===== src/rtl/alu_pkg.sv =====
// rtl/alu_pkg.sv - shared ALUOp, opcode/funct encodings and sequencer types
package alu_pkg;

    localparam int OP_W    = 6;
    localparam int ALUOP_W = 4;

    localparam logic [3:0] ALUOP_NO_OP     = 4'h0;
    localparam logic [3:0] ALUOP_ADD       = 4'h1;
    localparam logic [3:0] ALUOP_SUB       = 4'h2;
    localparam logic [3:0] ALUOP_AND       = 4'h3;
    localparam logic [3:0] ALUOP_PASS_B    = 4'h4;
    localparam logic [3:0] ALUOP_SHIFT_L1  = 4'h5;
    localparam logic [3:0] ALUOP_SHIFT_L2  = 4'h6;
    localparam logic [3:0] ALUOP_SHIFT_R   = 4'h7;
    localparam logic [3:0] ALUOP_SHIFT_RA1 = 4'h8;
    localparam logic [3:0] ALUOP_SHIFT_RA2 = 4'h9;
    localparam logic [3:0] ALUOP_SLTI      = 4'hA;
    localparam logic [3:0] ALUOP_BEQ       = 4'hB;
    localparam logic [3:0] ALUOP_BNE       = 4'hC;
    localparam logic [3:0] ALUOP_BLE       = 4'hD;
    localparam logic [3:0] ALUOP_BGT       = 4'hE;
    localparam logic [3:0] ALUOP_LUI       = 4'hF;

    localparam logic [5:0] OPC_RTYPE = 6'h00;
    localparam logic [5:0] OPC_BEQ   = 6'h04;
    localparam logic [5:0] OPC_BNE   = 6'h05;
    localparam logic [5:0] OPC_BLE   = 6'h06;
    localparam logic [5:0] OPC_BGT   = 6'h07;
    localparam logic [5:0] OPC_ADDI  = 6'h08;
    localparam logic [5:0] OPC_ADDIU = 6'h09;
    localparam logic [5:0] OPC_SLTI  = 6'h0A;
    localparam logic [5:0] OPC_LUI   = 6'h0F;
    localparam logic [5:0] OPC_LW    = 6'h23;
    localparam logic [5:0] OPC_SW    = 6'h2B;

    localparam logic [5:0] FUNCT_SLL = 6'h00;
    localparam logic [5:0] FUNCT_SRL = 6'h02;
    localparam logic [5:0] FUNCT_SRA = 6'h03;
    localparam logic [5:0] FUNCT_ADD = 6'h20;
    localparam logic [5:0] FUNCT_SUB = 6'h22;
    localparam logic [5:0] FUNCT_AND = 6'h24;

    typedef enum logic [1:0] {
        SEQ_LEN_0 = 2'd0,
        SEQ_LEN_1 = 2'd1,
        SEQ_LEN_2 = 2'd2
    } seq_len_t;

    typedef enum logic [1:0] {
        ST_IDLE  = 2'd0,
        ST_STEP1 = 2'd1,
        ST_STEP2 = 2'd2,
        ST_DONE  = 2'd3
    } state_t;

    typedef struct packed {
        seq_len_t   len;
        logic [3:0] step1;
        logic [3:0] step2;
        logic       load1;
        logic       load2;
        logic       illegal;
    } seq_t;

    function automatic seq_t one_step(input logic [3:0] code);
        seq_t s;
        s.len     = SEQ_LEN_1;
        s.step1   = code;
        s.step2   = ALUOP_NO_OP;
        s.load1   = 1'b1;
        s.load2   = 1'b0;
        s.illegal = 1'b0;
        return s;
    endfunction

    function automatic seq_t two_step(input logic [3:0] code1, input logic [3:0] code2,
                                      input logic load2);
        seq_t s;
        s.len     = SEQ_LEN_2;
        s.step1   = code1;
        s.step2   = code2;
        s.load1   = 1'b1;
        s.load2   = load2;
        s.illegal = 1'b0;
        return s;
    endfunction

endpackage


===== src/rtl/alu_op_sequencer_if.sv =====
// rtl/alu_op_sequencer_if.sv - start/ready request bus and ALUOp output bundle
interface alu_op_sequencer_if #(
    parameter int OP_W    = 6,
    parameter int ALUOP_W = 4
) ();
    logic               start;
    logic [OP_W-1:0]    opcode;
    logic [OP_W-1:0]    funct;
    logic               ready;
    logic [ALUOP_W-1:0] alu_op;
    logic               aluout_load;
    logic               done;
    logic               illegal;

    modport master (
        output start, opcode, funct,
        input  ready, alu_op, aluout_load, done, illegal
    );

    modport slave (
        input  start, opcode, funct,
        output ready, alu_op, aluout_load, done, illegal
    );
endinterface


===== src/rtl/alu_op_decode.sv =====
// rtl/alu_op_decode.sv - combinational opcode/funct to ALUOp step sequence mapping
module alu_op_decode
    import alu_pkg::*;
#(
    parameter int OP_W = 6
) (
    input  logic [OP_W-1:0] opcode_i,
    input  logic [OP_W-1:0] funct_i,
    output seq_t            seq_o
);

    always_comb begin
        seq_o.len     = SEQ_LEN_0;
        seq_o.step1   = ALUOP_NO_OP;
        seq_o.step2   = ALUOP_NO_OP;
        seq_o.load1   = 1'b0;
        seq_o.load2   = 1'b0;
        seq_o.illegal = 1'b1;
        case (opcode_i)
            OPC_RTYPE: begin
                case (funct_i)
                    FUNCT_ADD: seq_o = one_step(ALUOP_ADD);
                    FUNCT_SUB: seq_o = one_step(ALUOP_SUB);
                    FUNCT_AND: seq_o = one_step(ALUOP_AND);
                    FUNCT_SLL: seq_o = two_step(ALUOP_SHIFT_L1, ALUOP_SHIFT_L2, 1'b1);
                    FUNCT_SRL: seq_o = two_step(ALUOP_SHIFT_R, ALUOP_SHIFT_R, 1'b1);
                    FUNCT_SRA: seq_o = two_step(ALUOP_SHIFT_RA1, ALUOP_SHIFT_RA2, 1'b1);
                    default:   ;
                endcase
            end
            OPC_ADDI, OPC_ADDIU, OPC_LW, OPC_SW: seq_o = one_step(ALUOP_ADD);
            OPC_SLTI: seq_o = one_step(ALUOP_SLTI);
            OPC_LUI:  seq_o = one_step(ALUOP_LUI);
            // Branch target is computed first; the compare step must not overwrite it
            OPC_BEQ:  seq_o = two_step(ALUOP_ADD, ALUOP_BEQ, 1'b0);
            OPC_BNE:  seq_o = two_step(ALUOP_ADD, ALUOP_BNE, 1'b0);
            OPC_BLE:  seq_o = two_step(ALUOP_ADD, ALUOP_BLE, 1'b0);
            OPC_BGT:  seq_o = two_step(ALUOP_ADD, ALUOP_BGT, 1'b0);
            default:  ;
        endcase
    end

endmodule


===== src/rtl/alu_op_sequencer.sv =====
// rtl/alu_op_sequencer.sv - multicycle execute-phase ALUOp sequencer with registered outputs
module alu_op_sequencer
    import alu_pkg::*;
#(
    parameter int OP_W    = 6,
    parameter int ALUOP_W = 4
) (
    input  logic               clk,
    input  logic               reset,
    alu_op_sequencer_if.slave  bus
);

    seq_t   dec_seq;
    state_t state_q, state_d;
    seq_t   seq_q, seq_d;

    logic [ALUOP_W-1:0] alu_op_q, alu_op_d;
    logic               load_q, load_d;
    logic               ready_q, ready_d;
    logic               done_q, done_d;
    logic               illegal_q, illegal_d;

    alu_op_decode #(.OP_W(OP_W)) u_decode (
        .opcode_i (bus.opcode),
        .funct_i  (bus.funct),
        .seq_o    (dec_seq)
    );

    always_comb begin
        state_d = state_q;
        seq_d   = seq_q;
        case (state_q)
            ST_IDLE: begin
                if (bus.start) begin
                    seq_d   = dec_seq;
                    state_d = dec_seq.illegal ? ST_DONE : ST_STEP1;
                end
            end
            ST_STEP1: state_d = (seq_q.len == SEQ_LEN_2) ? ST_STEP2 : ST_DONE;
            ST_STEP2: state_d = ST_DONE;
            ST_DONE:  state_d = ST_IDLE;
            default:  state_d = ST_IDLE;
        endcase
    end

    // Outputs are decoded from the next state so every port comes straight off a flop
    always_comb begin
        alu_op_d  = ALUOP_NO_OP;
        load_d    = 1'b0;
        ready_d   = (state_d == ST_IDLE);
        done_d    = (state_d == ST_DONE);
        illegal_d = (state_d == ST_DONE) && seq_d.illegal;
        case (state_d)
            ST_STEP1: begin
                alu_op_d = seq_d.step1;
                load_d   = seq_d.load1;
            end
            ST_STEP2: begin
                alu_op_d = seq_d.step2;
                load_d   = seq_d.load2;
            end
            default: ;
        endcase
    end

    always_ff @(posedge clk) begin
        if (!reset) begin
            state_q   <= ST_IDLE;
            seq_q     <= '0;
            alu_op_q  <= ALUOP_NO_OP;
            load_q    <= 1'b0;
            ready_q   <= 1'b1;
            done_q    <= 1'b0;
            illegal_q <= 1'b0;
        end else begin
            state_q   <= state_d;
            seq_q     <= seq_d;
            alu_op_q  <= alu_op_d;
            load_q    <= load_d;
            ready_q   <= ready_d;
            done_q    <= done_d;
            illegal_q <= illegal_d;
        end
    end

    assign bus.alu_op      = alu_op_q;
    assign bus.aluout_load = load_q;
    assign bus.ready       = ready_q;
    assign bus.done        = done_q;
    assign bus.illegal     = illegal_q;

endmodule


===== src/flat_wrapper.sv =====
// flat-port wrapper written by rule: the top's interface ports become plain ports
module alu_op_sequencer_flat import alu_pkg::*;
#(
    parameter int OP_W    = 6,
    parameter int ALUOP_W = 4
)
  (clk, reset, bus_start, bus_opcode, bus_funct, bus_ready, bus_alu_op, bus_aluout_load, bus_done, bus_illegal);
  alu_op_sequencer_if #(.OP_W(OP_W), .ALUOP_W(ALUOP_W)) bus_i ();
  input  logic clk;
  input  logic reset;
  input wire logic [$bits(bus_i.start)-1:0] bus_start;
  input wire logic [$bits(bus_i.opcode)-1:0] bus_opcode;
  input wire logic [$bits(bus_i.funct)-1:0] bus_funct;
  output wire logic [$bits(bus_i.ready)-1:0] bus_ready;
  output wire logic [$bits(bus_i.alu_op)-1:0] bus_alu_op;
  output wire logic [$bits(bus_i.aluout_load)-1:0] bus_aluout_load;
  output wire logic [$bits(bus_i.done)-1:0] bus_done;
  output wire logic [$bits(bus_i.illegal)-1:0] bus_illegal;
  assign bus_i.start = bus_start;
  assign bus_i.opcode = bus_opcode;
  assign bus_i.funct = bus_funct;
  assign bus_ready = bus_i.ready;
  assign bus_alu_op = bus_i.alu_op;
  assign bus_aluout_load = bus_i.aluout_load;
  assign bus_done = bus_i.done;
  assign bus_illegal = bus_i.illegal;
  alu_op_sequencer #(.OP_W(OP_W), .ALUOP_W(ALUOP_W)) u_core (.clk(clk), .reset(reset), .bus(bus_i));
endmodule

===== config.mk =====
export PLATFORM = ihp-sg13g2
export DESIGN_NAME = alu_op_sequencer_flat
export DESIGN_NICKNAME = d
export VERILOG_FILES = /design/src/rtl/alu_pkg.sv /design/src/rtl/alu_op_sequencer_if.sv /design/src/rtl/alu_op_decode.sv /design/src/rtl/alu_op_sequencer.sv /design/src/flat_wrapper.sv
export SDC_FILE = /design/constraint.sdc
export NUM_CORES = 1
export LEC_CHECK = 0
export BUFFER_PORTS_ARGS = -buffer_cell sg13g2_buf_2
export CORE_ASPECT_RATIO = 1.5
export CORE_MARGIN = 20
export CORE_UTILIZATION = 30
export DETAILED_ROUTE_END_ITERATION = 6
export SLEW_MARGIN = 20
export SYNTH_ARGS = -nofsm -noshare
export SYNTH_HDL_FRONTEND = slang
export SYNTH_SLANG_ARGS = --single-unit

===== constraint.sdc =====
create_clock -name clk -period 1.35 [get_ports clk]
set_input_delay 0.0675 -clock clk [delete_from_list [all_inputs] [get_ports clk]]
set_output_delay 0.0675 -clock clk [all_outputs]
set_load 0.01 [all_outputs]

==> reports/qor.csv, run 1 <==
stage;metric;value;unit
clock_tree;CTS tree;built;
power_and_ir_drop;Max VDD drop;2.32;mV
route;post-route ant nets;0;
route;Routed WL;3870;um
synthesis;Synth cell types;31;
layout;share of layout cells above drive strength 1;17.9;%
floorplan;# Taps;0;
worst_setup_path;flop2flop setup slack;290;ps
sta;maximum clock frequency;945;MHz
hold_path;Hold Path Class;input port to flop;
place;IO buf count;22;
global_route;largest net degree at the start of global routing;9;
synthesis;post-synthesis simple-gate area fraction;24.1;%
layout;leading cell types in the layout, fill and taps excluded;buf_2, dfrbpq_1, tiehi;
floorplan;Initial Util;31.8;%
worst_setup_path;nature of the critical path endpoint;flop;
floorplan;die outline width;109;um
route;1st-pass router iterations;4;
hold_path;hold_sp;bus_start;
place;Final HPWL DP;3190;um
outcome;status;finished clean;
hold_path;hold endpoint;u_core.bus.ready;
layout;most common cell after layout, fill and taps aside;buf_2;
layout;Syn-to-layout area delta;16.5;%
clock_tree;Clock Latency Late Sink;190;ps
clock_tree;Reg clk slew, reported paths;40;ps
synthesis;mux cell area share after synthesis;1.69;%
layout;nets;201;
synthesis;Seq cells post-synth;20;
worst_setup_path;Slowest-stage cell, CP;dfrbpq_1;
place;gpl congestion;0.493;
clock_tree;clock sink count;20;
layout;Inserted Diodes;0;
worst_setup_path;delay-heaviest family, CP;compound AO/OA/AOI/OAI gates;
sta;final hold violations;0;
clock_tree;total CTS buffers;5;
sta;Tightest Pin Transition;385;ps
global_route;GRT Util Overall;3.57;%
clock_tree;Hold-fix buffers, CTS;0;
power_and_ir_drop;LEAKAGE;0.268;uW
synthesis;XOR/XNOR Fraction of Synth Area;0.677;%
worst_setup_path;worst reg2reg path depth;5;
sta;final clock skew;3.52;ps
synthesis;mapped cell area;0.00214;mm2
layout;# fillers;467;
hold_path;Min-Delay Path Depth;2;
synthesis;biggest area consumer among synthesized cells;dfrbpq_1;
floorplan;area of the core;0.00675;mm2
route;Metal2 wire length;2280;um
route;Metal4 routed WL;64;um
sta;slew margin rel.;84.6;%
synthesis;register area share after synthesis;45.7;%
route;Metal3 Routed Length;1530;um
global_route;first-pass GRT wire length;5870;um
clock_tree;H-tree depth;2;
route;routed length per instance;21.0;um
synthesis;Mean Syn Cell Area;15.4;um2
worst_setup_path;startpoint types;flop;
route;post-DR vias/cell;5.61;
worst_setup_path;Worst Path Buf+Inv;0;
worst_setup_path;Worst Path Max Fanout;8;
sta;max-fanout violation count;0;
run;max_cap viols;0;
sta;RSZ-0062 raised after global routing;false;
worst_setup_path;Most Frequent Cell on Critical Path;or2_1;
global_route;initial antenna violation count;0;
route;drt first-iter violations;49;
route;routed via count;1032;
synthesis;main combinational cell family by area after synthesis;simple AND/OR/NAND/NOR gates;
worst_setup_path;slowest stage delay, CP;190;ps
floorplan;IO Pins;23;
worst_setup_path;cell depth of the worst setup path;5;
synthesis;ranking of synthesized cells by area;dfrbpq_1, a21oi_1, o21ai_1;
power_and_ir_drop;PwrDens;510;mW/mm2
worst_setup_path;CP required;1420;ps
clock_tree;root buffer cell;buf_4;
global_route;grt ovf;0;
synthesis;post-synth top area share;45.7;%
worst_setup_path;cells along the critical path;or2_1, or2_1, a21oi_1, a22oi_1, a21o_1;
worst_setup_path;R2R Path End;u_core.bus.alu_op[2];
floorplan;die area;0.0157;mm2
sta;post-route setup TNS;0;ps
floorplan;num rows;26;
worst_setup_path;Setup CP Type;flop to flop;
sta;minimum clock period;1060;ps
clock_tree;post-CTS sizing;0;
place;pre-CTS setup slack;134;ps
sta;Finish-stage setup viols;0;
global_route;vias in the first global route;1034;
sta;setup ws final;291;ps
synthesis;compound-cell area share of the yosys netlist;19.9;%
sta;Final period util;78.4;%
worst_setup_path;CP arrival;1130;ps
route;residual DRC count;0;
clock_tree;CTS max path bufs;2;
clock_tree;Post-CTS Setup Bufs;0;
synthesis;cells after synthesis;139;
synthesis;Synth Warn #;1;
worst_setup_path;worst r2r src;u_core.state_q[1];
sta;Max Slew Vio Count;0;
floorplan;die height;144;um
-- logic make-up after synthesis --
group,Yosys count
multiplexers,2
AND/OR/NAND/NOR,54
AO/OA/AOI/OAI,42
buffers and inverters,19
XOR/XNOR,1
flip-flops,20
other,1
-- worst max-delay path by stage --
stage                      start              endpoint
6_report       u_core.state_q[1]  u_core.bus.alu_op[2]
2_1_floorplan  u_core.state_q[0]  u_core.bus.alu_op[0]
3_5_place_dp       bus_opcode[2]    u_core.bus.illegal
3_3_place_gp       bus_opcode[2]    u_core.bus.illegal
4_1_cts        u_core.state_q[1]  u_core.bus.alu_op[2]
5_1_grt        u_core.state_q[1]  u_core.bus.alu_op[2]
-- worst reg2reg max path, delay by kind of cell (launching register included) --
kind	cells	stage delay, ps
flip-flops	1	190
AO/OA/AOI/OAI	3	410
AND/OR/NAND/NOR	2	340
-- synthesized netlist by cell type --
library cell and instances:
nor2b_1 2, a21o_1 5, nor3_2 1, a22oi_1 3, buf_4 1, nand4_1 2
and2_1 6, mux2_1 2, inv_1 13, dfrbpq_1 20, nor4_1 1, buf_16 1
nand2_1 9, buf_2 2, nor2_1 7, a221oi_1 4, or3_1 1, buf_1 2
nand2b_1 5, nor2_2 2, tiehi 1, nand3_1 4, or4_2 2, or2_1 3
and4_1 1, a21oi_1 17, or3_2 1, nor3_1 4, o21ai_1 13, xnor2_1 1
nand3b_1 3
-- metrics by stage --
step | hold slack [ps] | area, um2 | power (uW) | util [%] | instances
global route | 53.5 | 2500 | 1320 | 37.0 | 184
detailed placement | 249 | 2430 | 1020 | 36.0 | 179
finish | 55.9 | 2500 | 1270 | 37.0 | 184
global placement | 254 | 2430 | 1020 | 36.0 | 179
floorplan | 150 | 2280 | 975 | - | 158
CTS | 48.9 | 2500 | 1290 | 37.0 | 184
-- layer usage --
layer | part of all wire [%] | up-vias | GRT usage [%]
Metal5 | 0 | - | 0
Metal3 | 40 | 12 | 5.08
Metal1 | - | 573 | -
Metal2 | 59 | 447 | 9.95
Metal4 | 1.7 | 0 | 0
-- state kept, by name (all words and copies together) (netlist names) --
register / flops
u_core.bus.alu_op: 4
u_core.bus.aluout_load: 1
u_core.bus.done: 1
u_core.bus.illegal: 1
u_core.bus.ready: 1
u_core.seq_q: 10
u_core.state_q: 2
-- final cells by class --
cell class              instances  area (um2)  share of cell area (%)
flip-flops and latches         20         980                    39.2
tie cells                      20         145                    5.81
inverters                      13        70.8                    2.83
multi-input cells              99         994                    39.8
clock buffers                   5        72.6                    2.90
repair buffers                 27         236                    9.44
-- where the power goes --
| part | switching [uW] | total, uW | internal [uW] |
|---|---|---|---|
| logic | 95.2 | 156 | 60.6 |
| clock network | 122 | 258 | 136 |
| registers | 9.20 | 859 | 850 |
| total | 227 | 1270 | 1050 |
Power figures use the tool's default switching activity.
==> run 2, diff against run 1 <==
==> constraint.sdc (replaced) <==
create_clock -name clk -period 1 [get_ports clk]
set_input_delay 0.05 -clock clk [delete_from_list [all_inputs] [get_ports clk]]
set_output_delay 0.05 -clock clk [all_outputs]
set_load 0.01 [all_outputs]
==> reports/qor.csv, run 2 (synthesis gave the netlist of run 1 again) <==
stage;metric;value;unit;change
outcome;status;finished clean;;
layout;Core Util, Final;41.2;%;+4.2 points
worst_setup_path;nature of the critical path endpoint;flop;;
place;pre-CTS setup slack;-90.7;ps;-224 ps
place;IO buf count;22;;unchanged
sta;final clock skew;4.76;ps;+1.24 ps
worst_setup_path;Slowest-stage cell, CP;dfrbpq_1;;
worst_setup_path;cells along the critical path;or2_1, or2_1, buf_4, buf_2, o21ai_1, and2_1;;
place;dpl cell area;0.00267;mm2;+10%
place;gpl congestion;0.492;;-0.20%
floorplan;IO Pins;23;;unchanged
sta;minimum clock period;958;ps;-100 ps
sta;setup ws final;41.7;ps;-250 ps
clock_tree;CTS tree;built;;
global_route;grt ovf;0;;unchanged
route;post-route ant nets;0;;unchanged
clock_tree;CTS max path bufs;2;;unchanged
route;Routed WL;4210;um;+8.8%
sta;final hold violations;0;;unchanged
worst_setup_path;startpoint types;flop;;
worst_setup_path;Setup CP Type;flop to flop;;
route;post-DR vias/cell;5.42;;-3.4%
global_route;largest net degree at the start of global routing;9;;unchanged
sta;post-route setup TNS;0;ps;unchanged
sta;Tightest Pin Transition;344;ps;-41.7 ps
worst_setup_path;slowest stage delay, CP;180;ps;about the same
sta;maximum clock frequency;1040;MHz;+10%
route;1st-pass router iterations;4;;unchanged
power_and_ir_drop;Sw Pwr;328;uW;+45%
layout;leading cell types in the layout, fill and taps excluded;buf_2, buf_1, dfrbpq_1, tiehi, a21oi_1;;
power_and_ir_drop;internal power;1450;uW;+38%
sta;Min Hold Slack;40.7;ps;-15.3 ps
layout;# fillers;449;;-3.9%
floorplan;die height;144;um;unchanged
worst_setup_path;Most Frequent Cell on Critical Path;or2_1;;
clock_tree;H-tree depth;2;;unchanged
power_and_ir_drop;Net Sw Frac;18.4;%;+0.65 points
layout;Largest register FFs;10;;unchanged
worst_setup_path;worst r2r src;u_core.state_q[1];;
layout;multi-input logic area;0.00101;mm2;+1.3%
global_route;first-pass GRT wire length;6570;um;+12%
clock_tree;Clock Latency Late Sink;190;ps;about the same
place;Final HPWL DP;3430;um;+7.6%
power_and_ir_drop;Max VDD drop;6.67;mV;+190%
power_and_ir_drop;LEAKAGE;0.256;uW;-4.3%
layout;Syn-to-layout area delta;29.6;%;
hold_path;Hold Path Class;input port to flop;;
global_route;initial antenna violation count;0;;unchanged
layout;Inserted Diodes;0;;unchanged
clock_tree;Reg clk slew, reported paths;40;ps;about the same
worst_setup_path;CP arrival;1030;ps;-100 ps
layout;Top reg by flops;u_core.seq_q;;
layout;most common cell after layout, fill and taps aside;buf_2;;
worst_setup_path;CP Launch Point;u_core.state_q[1];;
layout;final instance area;0.00278;mm2;+11%
sta;Max Slew Vio Count;0;;unchanged
floorplan;die outline width;109;um;unchanged
hold_path;hold_sp;bus_start;;
sta;max-fanout violation count;0;;unchanged
floorplan;num rows;26;;unchanged
layout;register area;980;um2;unchanged
global_route;vias in the first global route;1178;;+14%
sta;Finish-stage setup viols;0;;unchanged
sta;Final period util;95.8;%;+17 points
power_and_ir_drop;Comb power frac;14.7;%;+2.5 points
layout;nets;233;;+16%
clock_tree;total CTS buffers;5;;unchanged
clock_tree;root buffer cell;buf_4;;
floorplan;die area;0.0157;mm2;unchanged
clock_tree;Hold-fix buffers, CTS;0;;unchanged
sta;slew margin rel.;86.3;%;+1.7 points
power_and_ir_drop;PwrDens;639;mW/mm2;+25%
route;drt first-iter violations;49;;unchanged
floorplan;# Taps;0;;unchanged
clock_tree;clock sink count;20;;unchanged
run;max_cap viols;0;;unchanged
power_and_ir_drop;Reg power frac;65.3;%;-2.2 points
power_and_ir_drop;power share of the clock group;20.1;%;-0.2 points
route;routed length per instance;19.5;um;-7.3%
worst_setup_path;CP required;1070;ps;-350 ps
layout;share of layout cells above drive strength 1;23.1;%;+5.2 points
route;residual DRC count;0;;unchanged
route;routed via count;1170;;+13%
worst_setup_path;Worst Path Max Fanout;5;;-3
floorplan;area of the core;0.00675;mm2;unchanged
global_route;GRT Util Overall;3.89;%;+0.33 points
floorplan;Initial Util;31.8;%;unchanged
sta;RSZ-0062 raised after global routing;true;;
## run 2: cell count changes in the layout (fill, tap and decap cells not counted), moves of 2 or more
cell,previous run,this run
buf_1,5,24
buf_2,22,33
a21oi_1,17,15
a21oi_2,0,2
buf_4,5,7
## run 2: timing repair
action | 4_1_cts | 5_1_grt
setup endpoints to repair | 0 | 9
setup buffers | 0 | 1
resized for setup | 0 | 9
## run 2: metrics by stage
stage | power [uW] | instances
6_report | 1780 | 216
5_1_grt | 1840 | 216
4_1_cts | 1780 | 215
3_5_place_dp | 1420 | 210
3_3_place_gp | 1420 | 210
2_1_floorplan | 1320 | 158
## run 2: worst paths after layout
kind / slack [ps] / cells after the start / to
worst min-delay path: 40 / 2 / u_core.bus.ready
worst max-delay path: 40 / 6 / u_core.seq_q[12]
worst min register to register: 310 / 2 / u_core.bus.alu_op[1]
worst max register to register: 40 / 6 / u_core.seq_q[12]
## run 2: cell type report
class                      instances  area share, %
timing repair buffer              59           18.1
sequential                        20           35.2
clock buffer                       5           2.61
multi-input combinational         99           36.2
inverter                          13           2.61
tie                               20           5.22
## run 2: power by group through the flow
stage	registers (uW)	logic (uW)	clock network [uW]
5_1_grt	1160	292	389
3_5_place_dp	1170	248	0
3_3_place_gp	1170	246	0
2_1_floorplan	1170	150	0
4_1_cts	1160	250	368
6_report	1160	261	357
## run 2: critical path, delay by kind of cell (launching register included)
family | cells | cell delay [ps]
AO/OA/AOI/OAI | 1 | 100
buffers and inverters | 2 | 190
AND/OR/NAND/NOR | 3 | 360
flip-flops | 1 | 180
## run 2: layer usage
layer | vias to the layer above | track usage [%] | wire [um]
Metal5 | - | 0 | 0
Metal3 | 22 | 5.21 | 1630
Metal1 | 634 | - | -
Metal4 | 0 | 0 | 93
Metal2 | 514 | 11.3 | 2490
==> run 3, diff against run 2 <==
--- a/config.mk
+++ b/config.mk
@@ -10,6 +10,7 @@
 export CORE_MARGIN = 20
 export CORE_UTILIZATION = 30
 export DETAILED_ROUTE_END_ITERATION = 6
+export PLACE_DENSITY_LB_ADDON = 0.05
 export SLEW_MARGIN = 20
 export SYNTH_ARGS = -nofsm -noshare
 export SYNTH_HDL_FRONTEND = slang
==> reports/qor.csv, run 3 (synthesis gave the netlist of run 1 again) <==
stage;metric;value;unit;change
outcome;status;finished clean;;
sta;final hold violations;0;;unchanged
global_route;first-pass GRT wire length;7140;um;+8.7%
layout;Core Util, Final;43.2;%;+2.0 points
route;routed length per instance;19.8;um;+1.4%
global_route;grt ovf;0;;unchanged
worst_setup_path;nature of the critical path endpoint;flop;;
global_route;vias in the first global route;1217;;+3.3%
clock_tree;Clock Latency Late Sink;190;ps;about the same
clock_tree;root buffer cell;buf_4;;
sta;max-fanout violation count;0;;unchanged
clock_tree;H-tree depth;2;;unchanged
clock_tree;total CTS buffers;5;;unchanged
global_route;largest net degree at the start of global routing;9;;unchanged
worst_setup_path;Worst Path Max Fanout;5;;unchanged
layout;share of layout cells above drive strength 1;20.3;%;-2.8 points
place;pre-CTS setup slack;-106;ps;-15.2 ps
worst_setup_path;Setup CP Type;flop to flop;;
run;max_cap viols;0;;unchanged
floorplan;IO Pins;23;;unchanged
global_route;initial antenna violation count;0;;unchanged
hold_path;Min-Delay Path Depth;2;;unchanged
clock_tree;Reg clk slew, reported paths;40;ps;about the same
worst_setup_path;slowest stage delay, CP;200;ps;+20 ps
sta;RSZ-0062 raised after global routing;true;;
worst_setup_path;flop2flop setup slack;30;ps;-20 ps
sta;maximum clock frequency;1030;MHz;-1.7%
layout;# fillers;450;;+0.22%
clock_tree;clock sink count;20;;unchanged
floorplan;num rows;26;;unchanged
sta;Tightest Pin Transition;281;ps;-62.5 ps
floorplan;# Taps;0;;unchanged
worst_setup_path;cell depth of the worst setup path;5;;-1
layout;Inserted Diodes;0;;unchanged
worst_setup_path;startpoint types;flop;;
worst_setup_path;worst reg2reg path depth;5;;-1
sta;Min Hold Slack;38.9;ps;-1.76 ps
layout;Syn-to-layout area delta;36.0;%;
route;post-route ant nets;0;;unchanged
hold_path;Hold Path Class;input port to flop;;
power_and_ir_drop;Final Power;1810;uW;+1.7%
floorplan;die area;0.0157;mm2;unchanged
clock_tree;CTS tree;built;;
power_and_ir_drop;Max VDD drop;3.12;mV;-53%
worst_setup_path;Slowest-stage cell, CP;dfrbpq_2;;
route;routed via count;1198;;+2.4%
power_and_ir_drop;PwrDens;619;mW/mm2;-3.1%
worst_setup_path;CP arrival;1050;ps;+20 ps
sta;setup ws final;25.5;ps;-16.2 ps
sta;Final period util;97.5;%;+1.6 points
layout;nets;248;;+6.4%
route;1st-pass router iterations;4;;unchanged
layout;leading cell types in the layout, fill and taps excluded;buf_1, buf_2, tiehi;;
worst_setup_path;delay-heaviest family, CP;simple AND/OR/NAND/NOR gates;;
layout;Top reg by flops;u_core.seq_q;;
route;post-DR vias/cell;5.19;;-4.3%
place;gpl congestion;0.520;;+5.6%
floorplan;Initial Util;31.8;%;unchanged
worst_setup_path;Most Frequent Cell on Critical Path;o21ai_1;;
layout;most common cell after layout, fill and taps aside;buf_1;;
floorplan;die height;144;um;unchanged
worst_setup_path;CP required;1080;ps;about the same
route;drt first-iter violations;63;;+29%
place;Final HPWL DP;3860;um;+12%
place;IO buf count;22;;unchanged
clock_tree;CTS max path bufs;2;;unchanged
sta;Max Slew Vio Count;0;;unchanged
sta;Finish-stage setup viols;0;;unchanged
layout;Largest register FFs;10;;unchanged
floorplan;area of the core;0.00675;mm2;unchanged
power_and_ir_drop;LEAKAGE;0.246;uW;-4.1%
sta;post-route setup TNS;0;ps;unchanged
sta;minimum clock period;975;ps;+16.2 ps
sta;slew margin rel.;88.8;%;+2.5 points
floorplan;die outline width;109;um;unchanged
worst_setup_path;Worst Path Buf+Inv;0;;-2
route;residual DRC count;0;;unchanged
sta;final clock skew;5.42;ps;+0.662 ps
route;Routed WL;4570;um;+8.5%
worst_setup_path;cells along the critical path;or2_1, or2_2, or3_1, o21ai_1, o21ai_1;;
global_route;GRT Util Overall;4.25;%;+0.36 points
## run 3: power breakdown
| part | switching, uW | internal, uW |
|---|---|---|
| clock network | 174 | 184 |
| logic | 150 | 137 |
| registers | 12.8 | 1150 |
## run 3: timing repair
| item | 4_1_cts | 5_1_grt |
|---|---|---|
| hold buffers | 0 | 0 |
| pin swaps | 0 | 5 |
| endpoints found under the setup margin | 2 | 9 |
| resized for setup | 2 | 9 |
| setup buffers | 0 | 5 |
## run 3: cell type report
type	instances	area, um2	area share (%)
tie cells	20	145	4.98
inverters	13	70.8	2.43
clock buffers	5	72.6	2.49
repair buffers	74	631	21.7
flip-flops and latches	20	982	33.7
multi-input cells	99	1010	34.8
## run 3: through the flow
| stage | std cells | area, um2 |
|---|---|---|
| final | 231 | 2920 |
| after global routing | 231 | 2920 |
| after CTS | 226 | 2840 |
| after detailed placement | 221 | 2750 |
| after global placement | 221 | 2750 |
| after floorplan | 158 | 2300 |
## run 3: metal layers
layer / track usage (%) / wire (um)
Metal2: 12.1 / 2730
Metal3: 5.85 / 1780
Metal4: 0 / 59
Metal5: 0 / 0
## run 3: worst paths after layout
kind	startpoint	to
max	u_core.state_q[1]	u_core.bus.alu_op[0]
min	bus_start	u_core.bus.ready
max reg2reg	u_core.state_q[1]	u_core.bus.alu_op[0]
min reg2reg	u_core.seq_q[1]	u_core.seq_q[1]
